<file path="src/rtl/bitty_uart_fetcher_if.sv">
// UART link bundle: the fetcher drives the tx side, the UART core answers with
// tx_done/rx_done/rx_data.
interface bitty_uart_fetcher_if;
  logic       tx_en;
  logic [7:0] tx_data;
  logic       tx_done;
  logic       rx_done;
  logic [7:0] rx_data;

  modport master (output tx_en, output tx_data, input tx_done, input rx_done, input rx_data);
  modport slave  (input tx_en, input tx_data, output tx_done, output rx_done, output rx_data);
endinterface

</file>
<file path="src/rtl/bitty_uart_fetcher.sv">
// UART instruction fetcher: sends CMD_READ + address, assembles the reply with
// per-byte timeout and bounded retry, and lends the link to the core when idle.
module bitty_uart_fetcher #(
  parameter int         ADDR_W      = 8,
  parameter int         INSTR_W     = 16,
  parameter int         TIMEOUT_CYC = 65535,
  parameter int         MAX_RETRY   = 3,
  parameter logic [7:0] CMD_READ    = 8'h03
) (
  input  logic                 clk,
  input  logic                 reset,
  input  logic                 fetch_req,
  input  logic [ADDR_W-1:0]    fetch_addr,
  output logic [INSTR_W-1:0]   instr_out,
  output logic                 fetch_done,
  output logic                 fetch_err,
  output logic                 busy,
  output logic [7:0]           err_count,
  input  logic                 core_sel,
  input  logic                 core_tx_en,
  input  logic [7:0]           core_tx_data,
  output logic                 core_rx_done,
  bitty_uart_fetcher_if.master uart
);
  localparam int ADDR_BYTES = (ADDR_W + 7) / 8;
  localparam int TX_BYTES   = ADDR_BYTES + 1;
  localparam int RX_BYTES   = INSTR_W / 8;
  localparam int TXI_W      = $clog2(TX_BYTES);
  localparam int RXI_W      = $clog2(RX_BYTES + 1);
  localparam int RTY_W      = $clog2(MAX_RETRY + 2);
  localparam int CNT_W      = $clog2(TIMEOUT_CYC + 1);

  localparam logic [TXI_W-1:0] TX_LAST  = TXI_W'(TX_BYTES - 1);
  localparam logic [RXI_W-1:0] RX_LAST  = RXI_W'(RX_BYTES - 1);
  localparam logic [RTY_W-1:0] RTY_MAX  = RTY_W'(MAX_RETRY);
  localparam logic [CNT_W-1:0] CNT_LAST = CNT_W'(TIMEOUT_CYC - 1);

  typedef enum logic [2:0] {IDLE, SEND, WAIT_TX, RECV, DONE, ERR} state_t;

  state_t               state_reg, state_next;
  logic [ADDR_W-1:0]    addr_reg, addr_next;
  logic [TXI_W-1:0]     tx_idx_reg, tx_idx_next;
  logic [RXI_W-1:0]     rx_idx_reg, rx_idx_next;
  logic [RTY_W-1:0]     retry_reg, retry_next;
  logic [CNT_W-1:0]     cnt_reg, cnt_next;
  logic [INSTR_W-1:0]   shift_reg, shift_next;
  logic [INSTR_W-1:0]   instr_reg, instr_next;
  logic                 done_reg, done_next;
  logic                 err_reg, err_next;
  logic                 busy_reg, busy_next;
  logic [7:0]           err_cnt_reg, err_cnt_next;

  logic [ADDR_BYTES*8-1:0] addr_pad;
  logic [7:0]              tx_bytes [TX_BYTES];
  logic [INSTR_W-1:0]      shift_in;
  logic                    link_core;

  // Byte 0 is the command; the zero-padded address follows MSB first.
  assign addr_pad    = (ADDR_BYTES*8)'(addr_reg);
  assign tx_bytes[0] = CMD_READ;
  generate
    for (genvar gi = 0; gi < ADDR_BYTES; gi++) begin : g_addr_byte
      assign tx_bytes[gi+1] = addr_pad[(ADDR_BYTES-1-gi)*8 +: 8];
    end
    if (INSTR_W == 8) begin : g_shift_byte
      assign shift_in = uart.rx_data;
    end else begin : g_shift_word
      assign shift_in = {shift_reg[INSTR_W-9:0], uart.rx_data};
    end
  endgenerate

  always_ff @(posedge clk or negedge reset) begin
    if (!reset) begin
      state_reg   <= IDLE;
      addr_reg    <= '0;
      tx_idx_reg  <= '0;
      rx_idx_reg  <= '0;
      retry_reg   <= '0;
      cnt_reg     <= '0;
      shift_reg   <= '0;
      instr_reg   <= '0;
      done_reg    <= 1'b0;
      err_reg     <= 1'b0;
      busy_reg    <= 1'b0;
      err_cnt_reg <= '0;
    end else begin
      state_reg   <= state_next;
      addr_reg    <= addr_next;
      tx_idx_reg  <= tx_idx_next;
      rx_idx_reg  <= rx_idx_next;
      retry_reg   <= retry_next;
      cnt_reg     <= cnt_next;
      shift_reg   <= shift_next;
      instr_reg   <= instr_next;
      done_reg    <= done_next;
      err_reg     <= err_next;
      busy_reg    <= busy_next;
      err_cnt_reg <= err_cnt_next;
    end
  end

  always_comb begin
    state_next   = state_reg;
    addr_next    = addr_reg;
    tx_idx_next  = tx_idx_reg;
    rx_idx_next  = rx_idx_reg;
    retry_next   = retry_reg;
    cnt_next     = cnt_reg;
    shift_next   = shift_reg;
    instr_next   = instr_reg;
    done_next    = 1'b0;
    err_next     = 1'b0;
    err_cnt_next = err_cnt_reg;
    case (state_reg)
      IDLE: begin
        if (fetch_req && !core_sel) begin
          addr_next   = fetch_addr;
          tx_idx_next = '0;
          retry_next  = '0;
          state_next  = SEND;
        end
      end
      SEND: state_next = WAIT_TX;
      WAIT_TX: begin
        if (uart.tx_done) begin
          if (tx_idx_reg == TX_LAST) begin
            rx_idx_next = '0;
            cnt_next    = '0;
            shift_next  = '0;
            state_next  = RECV;
          end else begin
            tx_idx_next = tx_idx_reg + 1'b1;
            state_next  = SEND;
          end
        end
      end
      RECV: begin
        // A byte arriving on the timeout cycle wins over the timeout.
        if (uart.rx_done) begin
          shift_next  = shift_in;
          rx_idx_next = rx_idx_reg + 1'b1;
          cnt_next    = '0;
          if (rx_idx_reg == RX_LAST) begin
            instr_next = shift_in;
            done_next  = 1'b1;
            state_next = DONE;
          end
        end else if (cnt_reg == CNT_LAST) begin
          if (retry_reg < RTY_MAX) begin
            retry_next  = retry_reg + 1'b1;
            tx_idx_next = '0;
            shift_next  = '0;
            state_next  = SEND;
          end else begin
            err_next = 1'b1;
            if (err_cnt_reg != 8'hFF) begin
              err_cnt_next = err_cnt_reg + 1'b1;
            end
            state_next = ERR;
          end
        end else begin
          cnt_next = cnt_reg + 1'b1;
        end
      end
      DONE:    state_next = IDLE;
      ERR:     state_next = IDLE;
      default: state_next = IDLE;
    endcase
    busy_next = (state_next != IDLE);
  end

  // Only the idle passthrough is combinational; everything else comes from registers.
  assign link_core    = (state_reg == IDLE) && core_sel;
  assign uart.tx_en   = (state_reg == SEND) || (link_core && core_tx_en);
  assign uart.tx_data = link_core ? core_tx_data : tx_bytes[tx_idx_reg];
  assign core_rx_done = link_core && uart.rx_done;

  assign instr_out  = instr_reg;
  assign fetch_done = done_reg;
  assign fetch_err  = err_reg;
  assign busy       = busy_reg;
  assign err_count  = err_cnt_reg;
endmodule

</file>
<file path="src/flat_wrapper.sv">
// flat-port wrapper written by rule: the top's interface ports become plain ports
module bitty_uart_fetcher_flat 
#(
  parameter int         ADDR_W      = 8,
  parameter int         INSTR_W     = 16,
  parameter int         TIMEOUT_CYC = 65535,
  parameter int         MAX_RETRY   = 3,
  parameter logic [7:0] CMD_READ    = 8'h03
)
  (clk, reset, fetch_req, fetch_addr, instr_out, fetch_done, fetch_err, busy, err_count, core_sel, core_tx_en, core_tx_data, core_rx_done, uart_tx_en, uart_tx_data, uart_tx_done, uart_rx_done, uart_rx_data);
  bitty_uart_fetcher_if uart_i ();
  input  logic clk;
  input  logic reset;
  input  logic fetch_req;
  input  logic [ADDR_W-1:0] fetch_addr;
  output logic [INSTR_W-1:0] instr_out;
  output logic fetch_done;
  output logic fetch_err;
  output logic busy;
  output logic [7:0] err_count;
  input  logic core_sel;
  input  logic core_tx_en;
  input  logic [7:0] core_tx_data;
  output logic core_rx_done;
  output wire logic [$bits(uart_i.tx_en)-1:0] uart_tx_en;
  output wire logic [$bits(uart_i.tx_data)-1:0] uart_tx_data;
  input wire logic [$bits(uart_i.tx_done)-1:0] uart_tx_done;
  input wire logic [$bits(uart_i.rx_done)-1:0] uart_rx_done;
  input wire logic [$bits(uart_i.rx_data)-1:0] uart_rx_data;
  assign uart_tx_en = uart_i.tx_en;
  assign uart_tx_data = uart_i.tx_data;
  assign uart_i.tx_done = uart_tx_done;
  assign uart_i.rx_done = uart_rx_done;
  assign uart_i.rx_data = uart_rx_data;
  bitty_uart_fetcher #(.ADDR_W(ADDR_W), .INSTR_W(INSTR_W), .TIMEOUT_CYC(TIMEOUT_CYC), .MAX_RETRY(MAX_RETRY), .CMD_READ(CMD_READ)) u_core (.clk(clk), .reset(reset), .fetch_req(fetch_req), .fetch_addr(fetch_addr), .instr_out(instr_out), .fetch_done(fetch_done), .fetch_err(fetch_err), .busy(busy), .err_count(err_count), .core_sel(core_sel), .core_tx_en(core_tx_en), .core_tx_data(core_tx_data), .core_rx_done(core_rx_done), .uart(uart_i));
endmodule
</file>
<file path="config.mk">
export PLATFORM = asap7
export DESIGN_NAME = bitty_uart_fetcher_flat
export DESIGN_NICKNAME = d
export VERILOG_FILES = /design/src/rtl/bitty_uart_fetcher_if.sv /design/src/rtl/bitty_uart_fetcher.sv /design/src/flat_wrapper.sv
export SDC_FILE = /design/constraint.sdc
export NUM_CORES = 1
export LEC_CHECK = 0
export CAP_MARGIN = 40
export CORE_ASPECT_RATIO = 0.5
export CORE_MARGIN = 1.2
export CORE_UTILIZATION = 55
export CORNER = TC
export CTS_CLUSTER_DIAMETER = 5
export DETAILED_ROUTE_END_ITERATION = 16
export DONT_BUFFER_PORTS = 1
export GPL_TIMING_DRIVEN = 0
export PLACE_DENSITY = 0.73
export SLEW_MARGIN = 15
export SYNTH_ARGS = -nofsm -noshare
export SYNTH_HDL_FRONTEND = slang
export SYNTH_SLANG_ARGS = --single-unit
</file>
<file path="constraint.sdc">
# times in ps, capacitances in fF
create_clock -name clk -period 454 [get_ports clk]
set_input_delay 90.8 -clock clk [delete_from_list [all_inputs] [get_ports clk]]
set_output_delay 90.8 -clock clk [all_outputs]
set_load 0.5 [all_outputs]
</file>
=== Yosys cells after proc, flatten, opt, wreduce, memory -nomap -nowiden ===
Cells that the tools add are included.

* Flip-flop bits (word level): 68
* Latch bits: 0
* Memory bits (writable): 0
* Bits in read-only memories: 0
* Bits of input ports: 31
* Output and inout port bits: 37
* Logic and storage cells: 101
* Memories: 0

* $add $sub $neg: 5
* Multiply operators: 0
* Divide/modulo/power cells: 0
* Order comparisons: 2
* Eq/ne operators: 16
* Shift-type cells: 0
* Muxes and demuxes: 44
* Bitwise logic cells: 3
* Reductions and logical operators: 19

{| class="wikitable"
|+ Operators by type and width
! cell !! count
|-
| $mux 16 || 4
|-
| $mux 8 || 7
|-
| $pmux 16 s2 || 1
|-
| $mux 3 || 10
|-
| $add 16x1->16 const B || 1
|-
| $eq 16x16->1 const B || 1
|-
| $pmux 8 s2 || 1
|-
| $reduce_and 5->1 || 3
|-
| $mux 1 || 13
|-
| $pmux 3 s4 || 1
|-
| $add 8x1->8 const B || 1
|-
| $mux 2 || 4
|-
| $ne 2x1->1 const B || 4
|-
| $ne 8x8->1 const B || 1
|-
| $reduce_and 4->1 || 2
|-
| $eq 3x2->1 const B || 2
|-
| $ne 2x2->1 const B || 3
|-
| $ne 3x2->1 const B || 2
|-
| $pmux 3 s2 || 1
|-
| $reduce_and 6->1 || 1
|-
| $reduce_bool 3->1 || 2
|-
| $logic_and 1x1->1 || 4
|-
| $pmux 2 s2 || 1
|-
| $reduce_bool 2->1 || 2
|-
| 16 further kinds || 17
|}

=== Depth between registers and ports, before layout ===
Gate-level depths: netlist (run 1).

* Depth after elaboration: 6
* Gate-level depth with buffers: 8
* Mapped depth without buffers: 6

=== Worst setup path after synthesis (run 1) ===
Ideal clock, no wire load.

* Kind: register -> register
* Start point: register u_core.cnt_reg[13]
* End point: register u_core.err_cnt_reg[5], in the netlist u_core.err_count[5]
* Setup time: 24.2 ps
* Data arrival time: 321.6 ps
* Data required time: 429.8 ps
* Slack: 108.2 ps
* Stages on the path, launching flop included: 7
* Buffers on the path: 1
* Period minus slack after synthesis: 345.8 ps
* Cell sequence: DFFASRHQNx1 > OR5x1 > OR5x1 > OR5x1 > BUFx3 > OR4x1 > XNOR2x1

* Longest elaborated chain between the ends: 2

{| class="wikitable"
|+ Ends and longest elaborated chain
! item !! line !! RTL
|-
| start, declared || bitty_uart_fetcher.sv:45 || <nowiki>logic [CNT_W-1:0] cnt_reg, cnt_next;</nowiki>
|-
| start signal, assigned || bitty_uart_fetcher.sv:92 || <nowiki>cnt_reg <= cnt_next;</nowiki>
|-
| $eq 16x16->1 || bitty_uart_fetcher.sv:148 || <nowiki>end else if (cnt_reg == CNT_LAST) begin</nowiki>
|-
| $reduce_and 5->1 (no line) || - ||
|-
| end signal, assigned || bitty_uart_fetcher.sv:98 || <nowiki>err_cnt_reg <= err_cnt_next;</nowiki>
|-
| end, declared || bitty_uart_fetcher.sv:51 || <nowiki>logic [7:0] err_cnt_reg, err_cnt_next;</nowiki>
|}

No other way between the ends.
A chain may end at the register's enable or synchronous reset.

=== Worst setup path after layout (run 1) ===
* Start point: register u_core.state_reg[0]
* End point: output port uart_tx_data[6]

* Longest elaborated chain between the ends: 3

{| class="wikitable"
|+ Ends and longest elaborated chain
! item !! line !! RTL
|-
| start, declared || bitty_uart_fetcher.sv:40 || <nowiki>state_t state_reg, state_next;</nowiki>
|-
| start signal, assigned || bitty_uart_fetcher.sv:87 || <nowiki>state_reg <= state_next;</nowiki>
|-
| $logic_not 3->1 || bitty_uart_fetcher.sv:173 || <nowiki>assign link_core = (state_reg == IDLE) && core_sel;</nowiki>
|-
| $logic_and 1x1->1 || bitty_uart_fetcher.sv:173 ||
|-
| $mux 8 || bitty_uart_fetcher.sv:175 || <nowiki>assign uart.tx_data = link_core ? core_tx_data : tx_bytes[tx_idx_reg];</nowiki>
|-
| end, declared || flat_wrapper.sv:26 || <nowiki>output wire logic [$bits(uart_i.tx_data)-1:0] uart_tx_data;</nowiki>
|}

No other way between the ends.

==> flow_metrics.py, run 1 <==
metrics = {
    "layout": {
        "drive_above_1_share_pct": 21.7,
        "area_growth_pct": 12.4,
        "antenna_cells": 0,
        "fillCellCount": 507,
        "final_area_um2": 59.6,
        "fin_nets": 491,
        "multi_input_area_um2": 23.0,
        "regArea_um2": 25.8,
    },
    "worst_hold_path": {
        "holdCritPathClass": "primary input to async pin",
    },
    "clocking": {
        "cts-root-buf": "BUFx4",
        "clock_latency_ps": 63,
        "cts_num_sinks": 68,
        "cts.clk_slew.worst_paths_ps": 24,
        "h-tree-depth": 3,
        "cts_resized": 0,
        "cts_tree": "done",
        "cts_buffer_depth": 2,
        "cts_buffers": 9,
    },
    "place": {
        "dpl_worst_slack_ps": 85.7,
        "place_area_um2": 57.4,
        "gp_congestion": 0.546,
        "io_buffers": 0,
        "hpwlAfterDp_um": 772,
    },
    "logic_synthesis": {
        "yosysMostFrequentCell": "DFFASRHQNx1",
        "yosysTopAreaCell": "DFFASRHQNx1",
        "ys_top_cells_by_area": "DFFASRHQNx1, INVx1, AO21x1",
        "syn_avg_cell_area_um2": 0.141,
        "ys_seq_area_share_pct": 48.6,
        "synth_flop_cell": "DFFASRHQNx1",
        "synth_seq_cells": 68,
        "synthCells": 375,
        "yosysUniqueCellTypes": 31,
        "yosys_warnings": 1,
        "async_flop_share_pct": 100,
        "synth_area_um2": 53.0,
        "synth_top_area_share_pct": 48.6,
        "synth_common_cells": "DFFASRHQNx1, INVx1, AO21x1",
    },
    "grt": {
        "grt_pass1_vias": 3515,
        "grt_pass1_wl_mm": 1.68,
        "grt_max_degree": 52,
        "grt_use_total_pct": 8.49,
        "grt_overflow_total": 0,
    },
    "drt": {
        "drt_iter0_drc": 105,
        "wl_per_cell_um": 2.05,
        "wl_m2_um": 369,
        "wl_mm": 1.05,
        "routed-wl-m4_um": 140,
        "antenna_left": 0,
        "dr.pass1.iters": 3,
        "via_per_inst": 7.35,
        "dr_wl_m3_um": 490,
        "route.detailed.drc": 0,
        "num_vias": 3786,
    },
    "critical_path": {
        "max_stage_delay_ps": 63,
        "cpMostUsedCell": "BUFx2",
        "cp.arrival_ps": 329,
        "path_cells": "BUFx2 > AND4x1 > INVx1 > BUFx2 > OAI21x1 > OA21x2",
        "critical_path_class": "flip-flop to primary output",
        "cp_top_family": "buffers and inverters",
        "critPathRequiredTime_ps": 363,
        "end_kind": "primary output",
        "crit_path_start_kind": "flip-flop",
        "cp_max_fo": 10,
        "critPathBufInv": 3,
        "cp_slowest_cell": "DFFASRHQNx1",
    },
    "die": {
        "io_pins": 68,
        "rows": 25,
        "dieArea_um2": 152,
        "die_h_um": 9.34,
        "start_util_pct": 56.8,
        "die_w_um": 16.3,
        "core_area_um2": 93.3,
    },
    "sta": {
        "finalHoldViolCount": 0,
        "maxSlewViolCount": 0,
        "fmax_ghz": 2.38,
        "rsz0062_at_grt": "no",
        "skew_ps": 4.24,
        "setup_viol": 0,
        "setup_ws_ps": 34.4,
        "tightest_slew_ps": 91.8,
        "slew_headroom_pct": 71.3,
        "finalCriticalPeriod_ps": 420,
        "hold_slack_ps": 13.5,
        "setup_tns_ps": 0,
        "post-route-period-util_pct": 92.4,
    },
    "power": {
        "power_density_nw_per_um2": 10500,
        "max-vdd-ir-drop_mv": 3.09,
        "finalPower_w": 0.000625,
        "p_leak_nw": 38.3,
    },
    "run_status": {
        "status": "finished clean",
    },
    "flow_run": {
        "max_cap_viol_count": 0,
    },
}
-- cell type report --
| cell class | count | share of cell area (%) |
|---|---|---|
| timing repair buffer | 7 | 0.856 |
| clock buffer | 10 | 1.88 |
| tie | 68 | 4.99 |
| clock inverter | 6 | 0.954 |
| sequential | 68 | 43.2 |
| buffer | 19 | 2.35 |
| multi-input combinational | 223 | 38.6 |
| inverter | 64 | 4.70 |
| tap | 50 | 2.45 |
-- layout by cell type (no fill, tap or decap) --
cell / n
AND2x2: 14
AND3x1: 15
AND4x1: 4
AND5x1: 3
AO21x1: 30
AO221x1: 1
AO31x2: 2
AO32x1: 9
AOI211x1: 4
AOI21x1: 2
BUFx10: 1
BUFx2: 25
BUFx3: 1
BUFx4: 9
DFFASRHQNx1: 68
INVx1: 64
INVx3: 1
INVx4: 2
INVx5: 2
INVx6: 1
NAND2x1: 19
NAND3x1: 1
NOR2x1: 19
NOR3x1: 1
OA211x2: 8
OA21x2: 23
OA31x2: 1
OAI21x1: 17
OAI22x1: 2
OR2x2: 8
OR3x1: 14
OR4x1: 14
OR5x1: 6
TIEHIx1: 68
XNOR2x1: 3
XNOR2x2: 1
XOR2x2: 2
-- logic make-up after synthesis --
family	after synthesis	synth area share, %
other	1	0.0825
AOI/OAI and AO/OA	99	20.7
xor gates and xnor gates	6	1.90
DFF	68	48.6
and+or+nand+nor	118	20.7
buffers and inverters	83	7.92
-- layer usage --
metal	part of all wire, %	vias to the layer above	track usage (%)
M5	5.0	0	2.74
M7	0	-	0
M6	0	0	0
M3	46	292	16.8
M4	13	57	3.51
M1	-	1371	-
M2	35	2066	18.5
-- through the flow --
| stage | utilization, % | instances |
|---|---|---|
| after global placement | 61.5 | 492 |
| after global routing | 63.9 | 515 |
| after detailed placement | 61.5 | 492 |
| after CTS | 63.5 | 510 |
| final | 63.9 | 515 |
| after floorplan | - | 442 |
-- what timing repair did --
item | 4_1_cts | 5_1_grt
endpoints found under the hold margin | 17 | 6
hold buffers | 2 | 5
setup buffers | 0 | 0
-- worst register-to-register path, stage delays in order (launching register included) --
cell and delay [ps]:
DFFASRHQNx1 82, OR5x1 62, OR5x1 71, OR5x1 54, BUFx3 26, OR4x1 45
XNOR2x1 15
-- worst paths after layout --
check,from,endpoint,slack (ps),cells past startpoint
min in group clk,fetch_addr[1],u_core.addr_pad[1],28,1
worst max register to register,u_core.cnt_reg[10],u_core.err_count[5],80,6
max in group asynchronous,reset,u_core.cnt_reg[2],394,1
worst min register to register,u_core.retry_reg[1],u_core.retry_reg[1],58,1
worst max-delay path,u_core.state_reg[0],uart_tx_data[6],34,6
worst min-delay path,reset,u_core.fetch_done,13,1
-- power by group --
part           internal (W)  switching (W)  leakage, nW
logic              0.000115       0.000130         25.3
registers          0.000219      0.0000397         10.9
clock network     0.0000520      0.0000695         2.07
total              0.000386       0.000239         38.3
Power figures use the tool's default switching activity.
==> run 2, diff against run 1 <==
- CORE_MARGIN: 1.2 -> 1
- GPL_ROUTABILITY_DRIVEN: default -> 0
- SLEW_MARGIN: 15 -> default
==> run 2 against run 1 <==
Cell area fell by 0.61%. Final cell count shrank 0.78%. First-iteration DRC count up 10%. Register-to-register slack improved by 3 ps. Flip-flop and latch count did not move. Sequential share of layout area is 0.27 points higher. Via count is 1.4% lower. Routed wire length down 4.3%. Sequential power barely moved. Global-route usage up 0.40 points. Maximum frequency grew 1.9%. Hold slack got worse by 9.5 ps. Critical endpoint is now uart_tx_data[5]. Largest cell class unchanged. Largest power group unchanged. Highest routed layer unchanged.
==> flow_metrics.py, run 2 (synthesized netlist as in run 1, its figures left out) <==
metrics = {
    "run_status": {
        "status": "finished clean",
    },
    "power": {
        "switching_power_w": 0.000232,
        "p_leak_nw": 37.9,
        "switching_share_pct": 37.6,
        "power.internal_w": 0.000385,
        "clockPowerShare_pct": 19.0,
        "seqPwrFrac_pct": 41.7,
        "power_frac_comb_pct": 39.3,
        "max-vdd-ir-drop_mv": 3.17,
        "power_density_nw_per_um2": 10400,
        "finalPower_w": 0.000617,
    },
    "worst_hold_path": {
        "holdCritPathClass": "primary input to async pin",
    },
    "die": {
        "io_pins": 68,
        "dieArea_um2": 142,
        "core_area_um2": 93.3,
        "rows": 25,
        "die_h_um": 8.94,
        "die_w_um": 15.9,
        "start_util_pct": 56.8,
    },
    "clocking": {
        "clock_latency_ps": 63,
        "cts_setup_buffers": 0,
        "cts.clk_slew.worst_paths_ps": 22,
        "cts_num_sinks": 68,
        "cts_buffers": 9,
        "cts-root-buf": "BUFx4",
        "cts_buffer_depth": 2,
        "h-tree-depth": 3,
        "cts_tree": "done",
    },
    "layout": {
        "fin_nets": 487,
        "area_growth_pct": 11.7,
        "drive_above_1_share_pct": 21.0,
        "final_cell_mix": "DFFASRHQNx1, TIEHIx1, INVx1",
        "antenna_cells": 0,
        "fillCellCount": 508,
    },
    "sta": {
        "finalCriticalPeriod_ps": 412,
        "setup_ws_ps": 42.1,
        "maxSlewViolCount": 0,
        "fmax_ghz": 2.43,
        "finalHoldViolCount": 0,
        "rsz0062_at_grt": "no",
        "post-route-period-util_pct": 90.7,
        "setup_viol": 0,
        "slew_headroom_pct": 64.5,
        "setup_tns_ps": 0,
        "tightest_slew_ps": 114,
        "skew_ps": 4.04,
    },
    "critical_path": {
        "end_kind": "primary output",
        "crit_path_start_kind": "flip-flop",
        "crit_start": "u_core.state_reg[0]",
        "critPathRequiredTime_ps": 363,
        "cp.arrival_ps": 321,
        "timing.rr.start": "u_core.cnt_reg[13]",
        "cp_max_fo": 10,
        "critical_path_class": "flip-flop to primary output",
    },
    "drt": {
        "wl_mm": 1.01,
        "drt_iter0_drc": 116,
        "route.detailed.drc": 0,
        "dr_wl_m3_um": 480,
        "wl_per_cell_um": 1.97,
        "routed-wl-m4_um": 113,
        "dr.pass1.iters": 4,
        "wl_m2_um": 351,
        "via_per_inst": 7.30,
        "antenna_left": 0,
        "num_vias": 3732,
    },
    "flow_run": {
        "max_cap_viol_count": 0,
    },
    "place": {
        "io_buffers": 0,
        "hpwlAfterDp_um": 743,
        "dpl_worst_slack_ps": 86.0,
    },
    "grt": {
        "grt_use_total_pct": 8.89,
        "grt_pass1_wl_mm": 1.61,
        "grt_overflow_total": 0,
        "grt_max_degree": 64,
        "grt_pass1_vias": 3416,
    },
}
run 2: changes by cell type in the layout (fill, tap and decap cells not counted):
| cell | change |
|---|---|
| INVx6 | -1 |
| INVx3 | +1 |
| INVx5 | -1 |
| BUFx2 | -3 |
run 2: metal layers:
metal | GRT usage, % | vias up | part of all wire (%)
M1 | - | 1363 | -
M2 | 19.3 | 2034 | 35
M3 | 17.4 | 270 | 48
M4 | 3.77 | 65 | 11
M5 | 3.20 | 0 | 6.3
M6 | 0 | 0 | 0
M7 | 0 | - | 0
run 2: layout make-up:
| cell class | count | area (µm²) | area share [%] |
|---|---|---|---|
| buffer | 19 | 1.40 | 2.36 |
| clock buffer | 11 | 1.20 | 2.02 |
| clock inverter | 5 | 0.423 | 0.714 |
| inverter | 64 | 2.80 | 4.73 |
| multi-input combinational | 223 | 23.0 | 38.8 |
| sequential | 68 | 25.8 | 43.5 |
| tap | 50 | 1.46 | 2.46 |
| tie | 68 | 2.97 | 5.02 |
| timing repair buffer | 3 | 0.219 | 0.369 |
run 2: power by group through the flow:
stage	combinational (W)	sequential (W)	clock, W
6_report	0.000243	0.000257	0.000117
4_1_cts	0.000241	0.000257	0.000119
3_3_place_gp	0.000235	0.000261	0
3_5_place_dp	0.000240	0.000262	0
2_1_floorplan	0.000214	0.000257	0
5_1_grt	0.000256	0.000261	0.000125
run 2: worst paths after layout:
check	slack, ps	depth (start not counted)	endpoint
min in group clk	30	1	u_core.addr_pad[5]
max reg2reg	83	6	u_core.err_count[5]
max in group asynchronous	379	1	u_core.shift_reg[4]
max	42	6	uart_tx_data[5]
min reg2reg	59	1	u_core.retry_reg[1]
min	4	0	u_core.addr_pad[3]
run 2: per-stage QoR:
stage               utilization [%]  hold slack (ps)  cell area [µm²]  std cells
floorplan                         -             56.0             55.9        442
global placement               61.5             58.3             57.4        492
detailed placement             61.5             60.1             57.4        492
CTS                            63.3            0.158             59.1        509
global route                   63.5           0.0710             59.2        511
finish                         63.5             4.00             59.2        511
run 2: worst max-delay path: stages (launching register included):
cell and delay, ps:
DFFASRHQNx1 61, BUFx2 36, AND4x1 45, INVx1 33, BUFx2 44, OAI21x1 12
OA21x2 24
run 2: timing repair:
action,in CTS,in global routing
endpoints found under the setup margin,0,0
hold buffers,1,2
hold endpoints to repair,6,25
resized for setup,0,0
==> run 3, diff against run 2 <==
- ABC_AREA: default -> 1
- GPL_TIMING_DRIVEN: 0 -> default
- clock period: 454 -> 400 ps (I/O delays scaled with it)
==> run 3 against run 2 <==
Final cell count up 7.2%. Routed wire length down 7.0%. Via count down 3.3%. Clock power up 18%. Synthesized cell count up 12%. Total power up 8.2%. Clock skew up 0.19 ps. Sequential share of layout area down 2.2 points. Flip-flop and latch count unchanged. Largest power group is now combinational cells. Hold slack better by 15 ps.
==> flow_metrics.py, run 3 <==
metrics = {
    "run_status": {
        "status": "finished clean",
    },
    "place": {
        "io_buffers": 0,
        "hpwlAfterDp_um": 697,
        "place_area_um2": 60.5,
    },
    "logic_synthesis": {
        "async_flop_share_pct": 100,
        "yosysUniqueCellTypes": 31,
        "ys_top_cells_by_area": "DFFASRHQNx1, NOR2x1, AO21x1",
        "synthXorXnorAreaFrac_pct": 2.55,
        "synth-compound-area-share_pct": 18.8,
        "synth_comb_area_leader": "simple AND/OR/NAND/NOR gates",
        "synth_top_area_share_pct": 45.6,
        "yosysMostFrequentCell": "INVx1",
        "syn_avg_cell_area_um2": 0.135,
        "ys_seq_area_share_pct": 45.6,
        "synth_seq_cells": 68,
        "synth_flop_cell": "DFFASRHQNx1",
        "synth_fa_ha_area_share_pct": 0,
        "synthCells": 419,
        "synthSimpleGateAreaFrac_pct": 25.3,
        "yosysTopAreaCell": "DFFASRHQNx1",
        "synth_common_cells": "INVx1, DFFASRHQNx1, NOR2x1",
        "synth_area_um2": 56.6,
        "yosys_warnings": 1,
    },
    "layout": {
        "fin_nets": 522,
        "drive_above_1_share_pct": 13.5,
        "final_common_cell": "INVx1",
        "area_growth_pct": 10.3,
        "antenna_cells": 0,
        "final_cell_mix": "INVx1, DFFASRHQNx1, TIEHIx1",
        "final_area_um2": 62.4,
    },
    "sta": {
        "setup_viol": 0,
        "skew_ps": 4.24,
        "setup_tns_ps": 0,
        "finalHoldViolCount": 0,
        "slew_headroom_pct": 59.4,
        "post-route-period-util_pct": 94.2,
        "rsz0062_at_grt": "no",
        "finalCriticalPeriod_ps": 377,
        "maxSlewViolCount": 0,
        "fmax_ghz": 2.65,
        "tightest_slew_ps": 130,
    },
    "grt": {
        "grt_pass1_vias": 3207,
        "grt_use_total_pct": 7.87,
        "grt_max_degree": 69,
        "grt_pass1_wl_mm": 1.53,
        "grt_overflow_total": 0,
    },
    "die": {
        "die_w_um": 16.3,
        "core_area_um2": 100,
        "io_pins": 68,
        "rows": 26,
        "die_h_um": 9.17,
        "dieArea_um2": 150,
        "start_util_pct": 56.3,
    },
    "critical_path": {
        "crit_path_start_kind": "flip-flop",
        "cp.arrival_ps": 297,
        "critical_path_class": "flip-flop to primary output",
        "critPathBufInv": 1,
        "cp_top_family": "simple AND/OR/NAND/NOR gates",
        "critPathRequiredTime_ps": 320,
        "end_kind": "primary output",
        "cpMostUsedCell": "AND3x1",
        "max_stage_delay_ps": 76,
        "cp_slowest_cell": "DFFASRHQNx1",
        "path_cells": "AND3x1 > AND2x4 > INVx1 > AND3x1 > AO21x1",
        "cp_max_fo": 12,
    },
    "worst_hold_path": {
        "holdCritPathClass": "primary input to flip-flop",
    },
    "drt": {
        "wl_m2_um": 374,
        "via_per_inst": 6.59,
        "antenna_left": 0,
        "dr_wl_m3_um": 409,
        "wl_um": 938,
        "route.detailed.drc": 0,
        "dr.pass1.iters": 4,
        "wl_per_cell_um": 1.71,
        "num_vias": 3610,
        "drt_iter0_drc": 63,
        "routed-wl-m4_um": 112,
    },
    "power": {
        "switching_share_pct": 41.2,
        "power_frac_comb_pct": 40.5,
        "max-vdd-ir-drop_mv": 3.40,
        "p_leak_nw": 40.7,
        "switching_power_w": 0.000276,
        "seqPwrFrac_pct": 38.8,
        "power_density_nw_per_um2": 10700,
        "power.internal_w": 0.000393,
        "clockPowerShare_pct": 20.7,
    },
    "clocking": {
        "cts_tree": "done",
        "cts_buffer_depth": 2,
        "cts_num_sinks": 68,
        "cts.clk_slew.worst_paths_ps": 23,
        "cts_setup_buffers": 0,
        "clock_latency_ps": 63,
        "cts-root-buf": "BUFx4",
        "h-tree-depth": 3,
        "cts_buffers": 9,
    },
    "flow_run": {
        "max_cap_viol_count": 0,
    },
}
-- run 3: stage by stage --
stage	worst slack [ps]	power (W)	cells	hold slack, ps	util (%)
final	23.2	0.000668	548	18.6	62.1
after global routing	8.67	0.000695	548	14.0	62.1
after CTS	5.89	0.000671	548	17.0	62.0
after detailed placement	66.6	0.000530	531	57.3	60.2
after global placement	71.3	0.000527	531	56.8	60.2
after floorplan	108	0.000507	486	54.9	-
-- run 3: repair_timing --
action / CTS / global route
endpoints found under the setup margin: 0 / 6
hold buffers: 1 / 0
endpoints found under the hold margin: 68 / 0
-- run 3: cells by family after synthesis --
kind of cell | count (synthesis)
flip-flops | 68
AND/OR/NAND/NOR | 149
other | 1
XOR/XNOR | 9
AO/OA/AOI/OAI | 102
buffers and inverters | 90
-- run 3: metal layers --
metal	vias up	share of wire [%]	global-route usage (%)
M7	-	0	0
M6	0	0	0
M5	0	4.4	2.72
M4	44	12	3.39
M3	193	44	13.7
M2	1967	40	19.1
M1	1406	-	-
-- run 3: worst reg2reg max path: stages, from the launching register on --
cell and delay (ps):
DFFASRHQNx1 77, INVx3 17, NOR2x2 20, NAND2x2 37
NOR2x2 38, INVx4 17, OAI21x1 47, NOR2x1 36
NAND2x1 15, AOI21x1 13
-- run 3: power groups by stage --
stage / registers (W) / logic, W / clock network [W]
after floorplan: 0.000261 / 0.000246 / 0
after global placement: 0.000264 / 0.000263 / 0
after detailed placement: 0.000264 / 0.000266 / 0
after CTS: 0.000259 / 0.000271 / 0.000140
after global routing: 0.000262 / 0.000286 / 0.000147
final: 0.000259 / 0.000271 / 0.000138
-- run 3: area by class of cell --
cell class              count  area, µm²
inverters                  81       3.66
well taps                  52       1.52
tie cells                  68       2.97
clock inverters             5      0.423
repair buffers              3      0.350
fillers                   576       38.1
flip-flops and latches     68       25.8
clock buffers              11       1.27
multi-input cells         260       26.4
-- run 3: path summary, 6_finish.rpt --
| check | depth (start not counted) | end | slack (ps) | start |
|---|---|---|---|---|
| worst max-delay path | 5 | uart_tx_data[4] | 23 | u_core.state_reg[1] |
| worst min-delay path | 1 | u_core.addr_pad[5] | 19 | fetch_addr[5] |
| worst max register to register | 9 | u_core.cnt_reg[7] | 66 | u_core.state_reg[2] |
| worst min register to register | 1 | u_core.rx_idx_reg[0] | 56 | u_core.rx_idx_reg[0] |
| max in group asynchronous | 1 | u_core.cnt_reg[8] | 338 | reset |
| min in group asynchronous | 1 | u_core.instr_out[15] | 20 | reset |
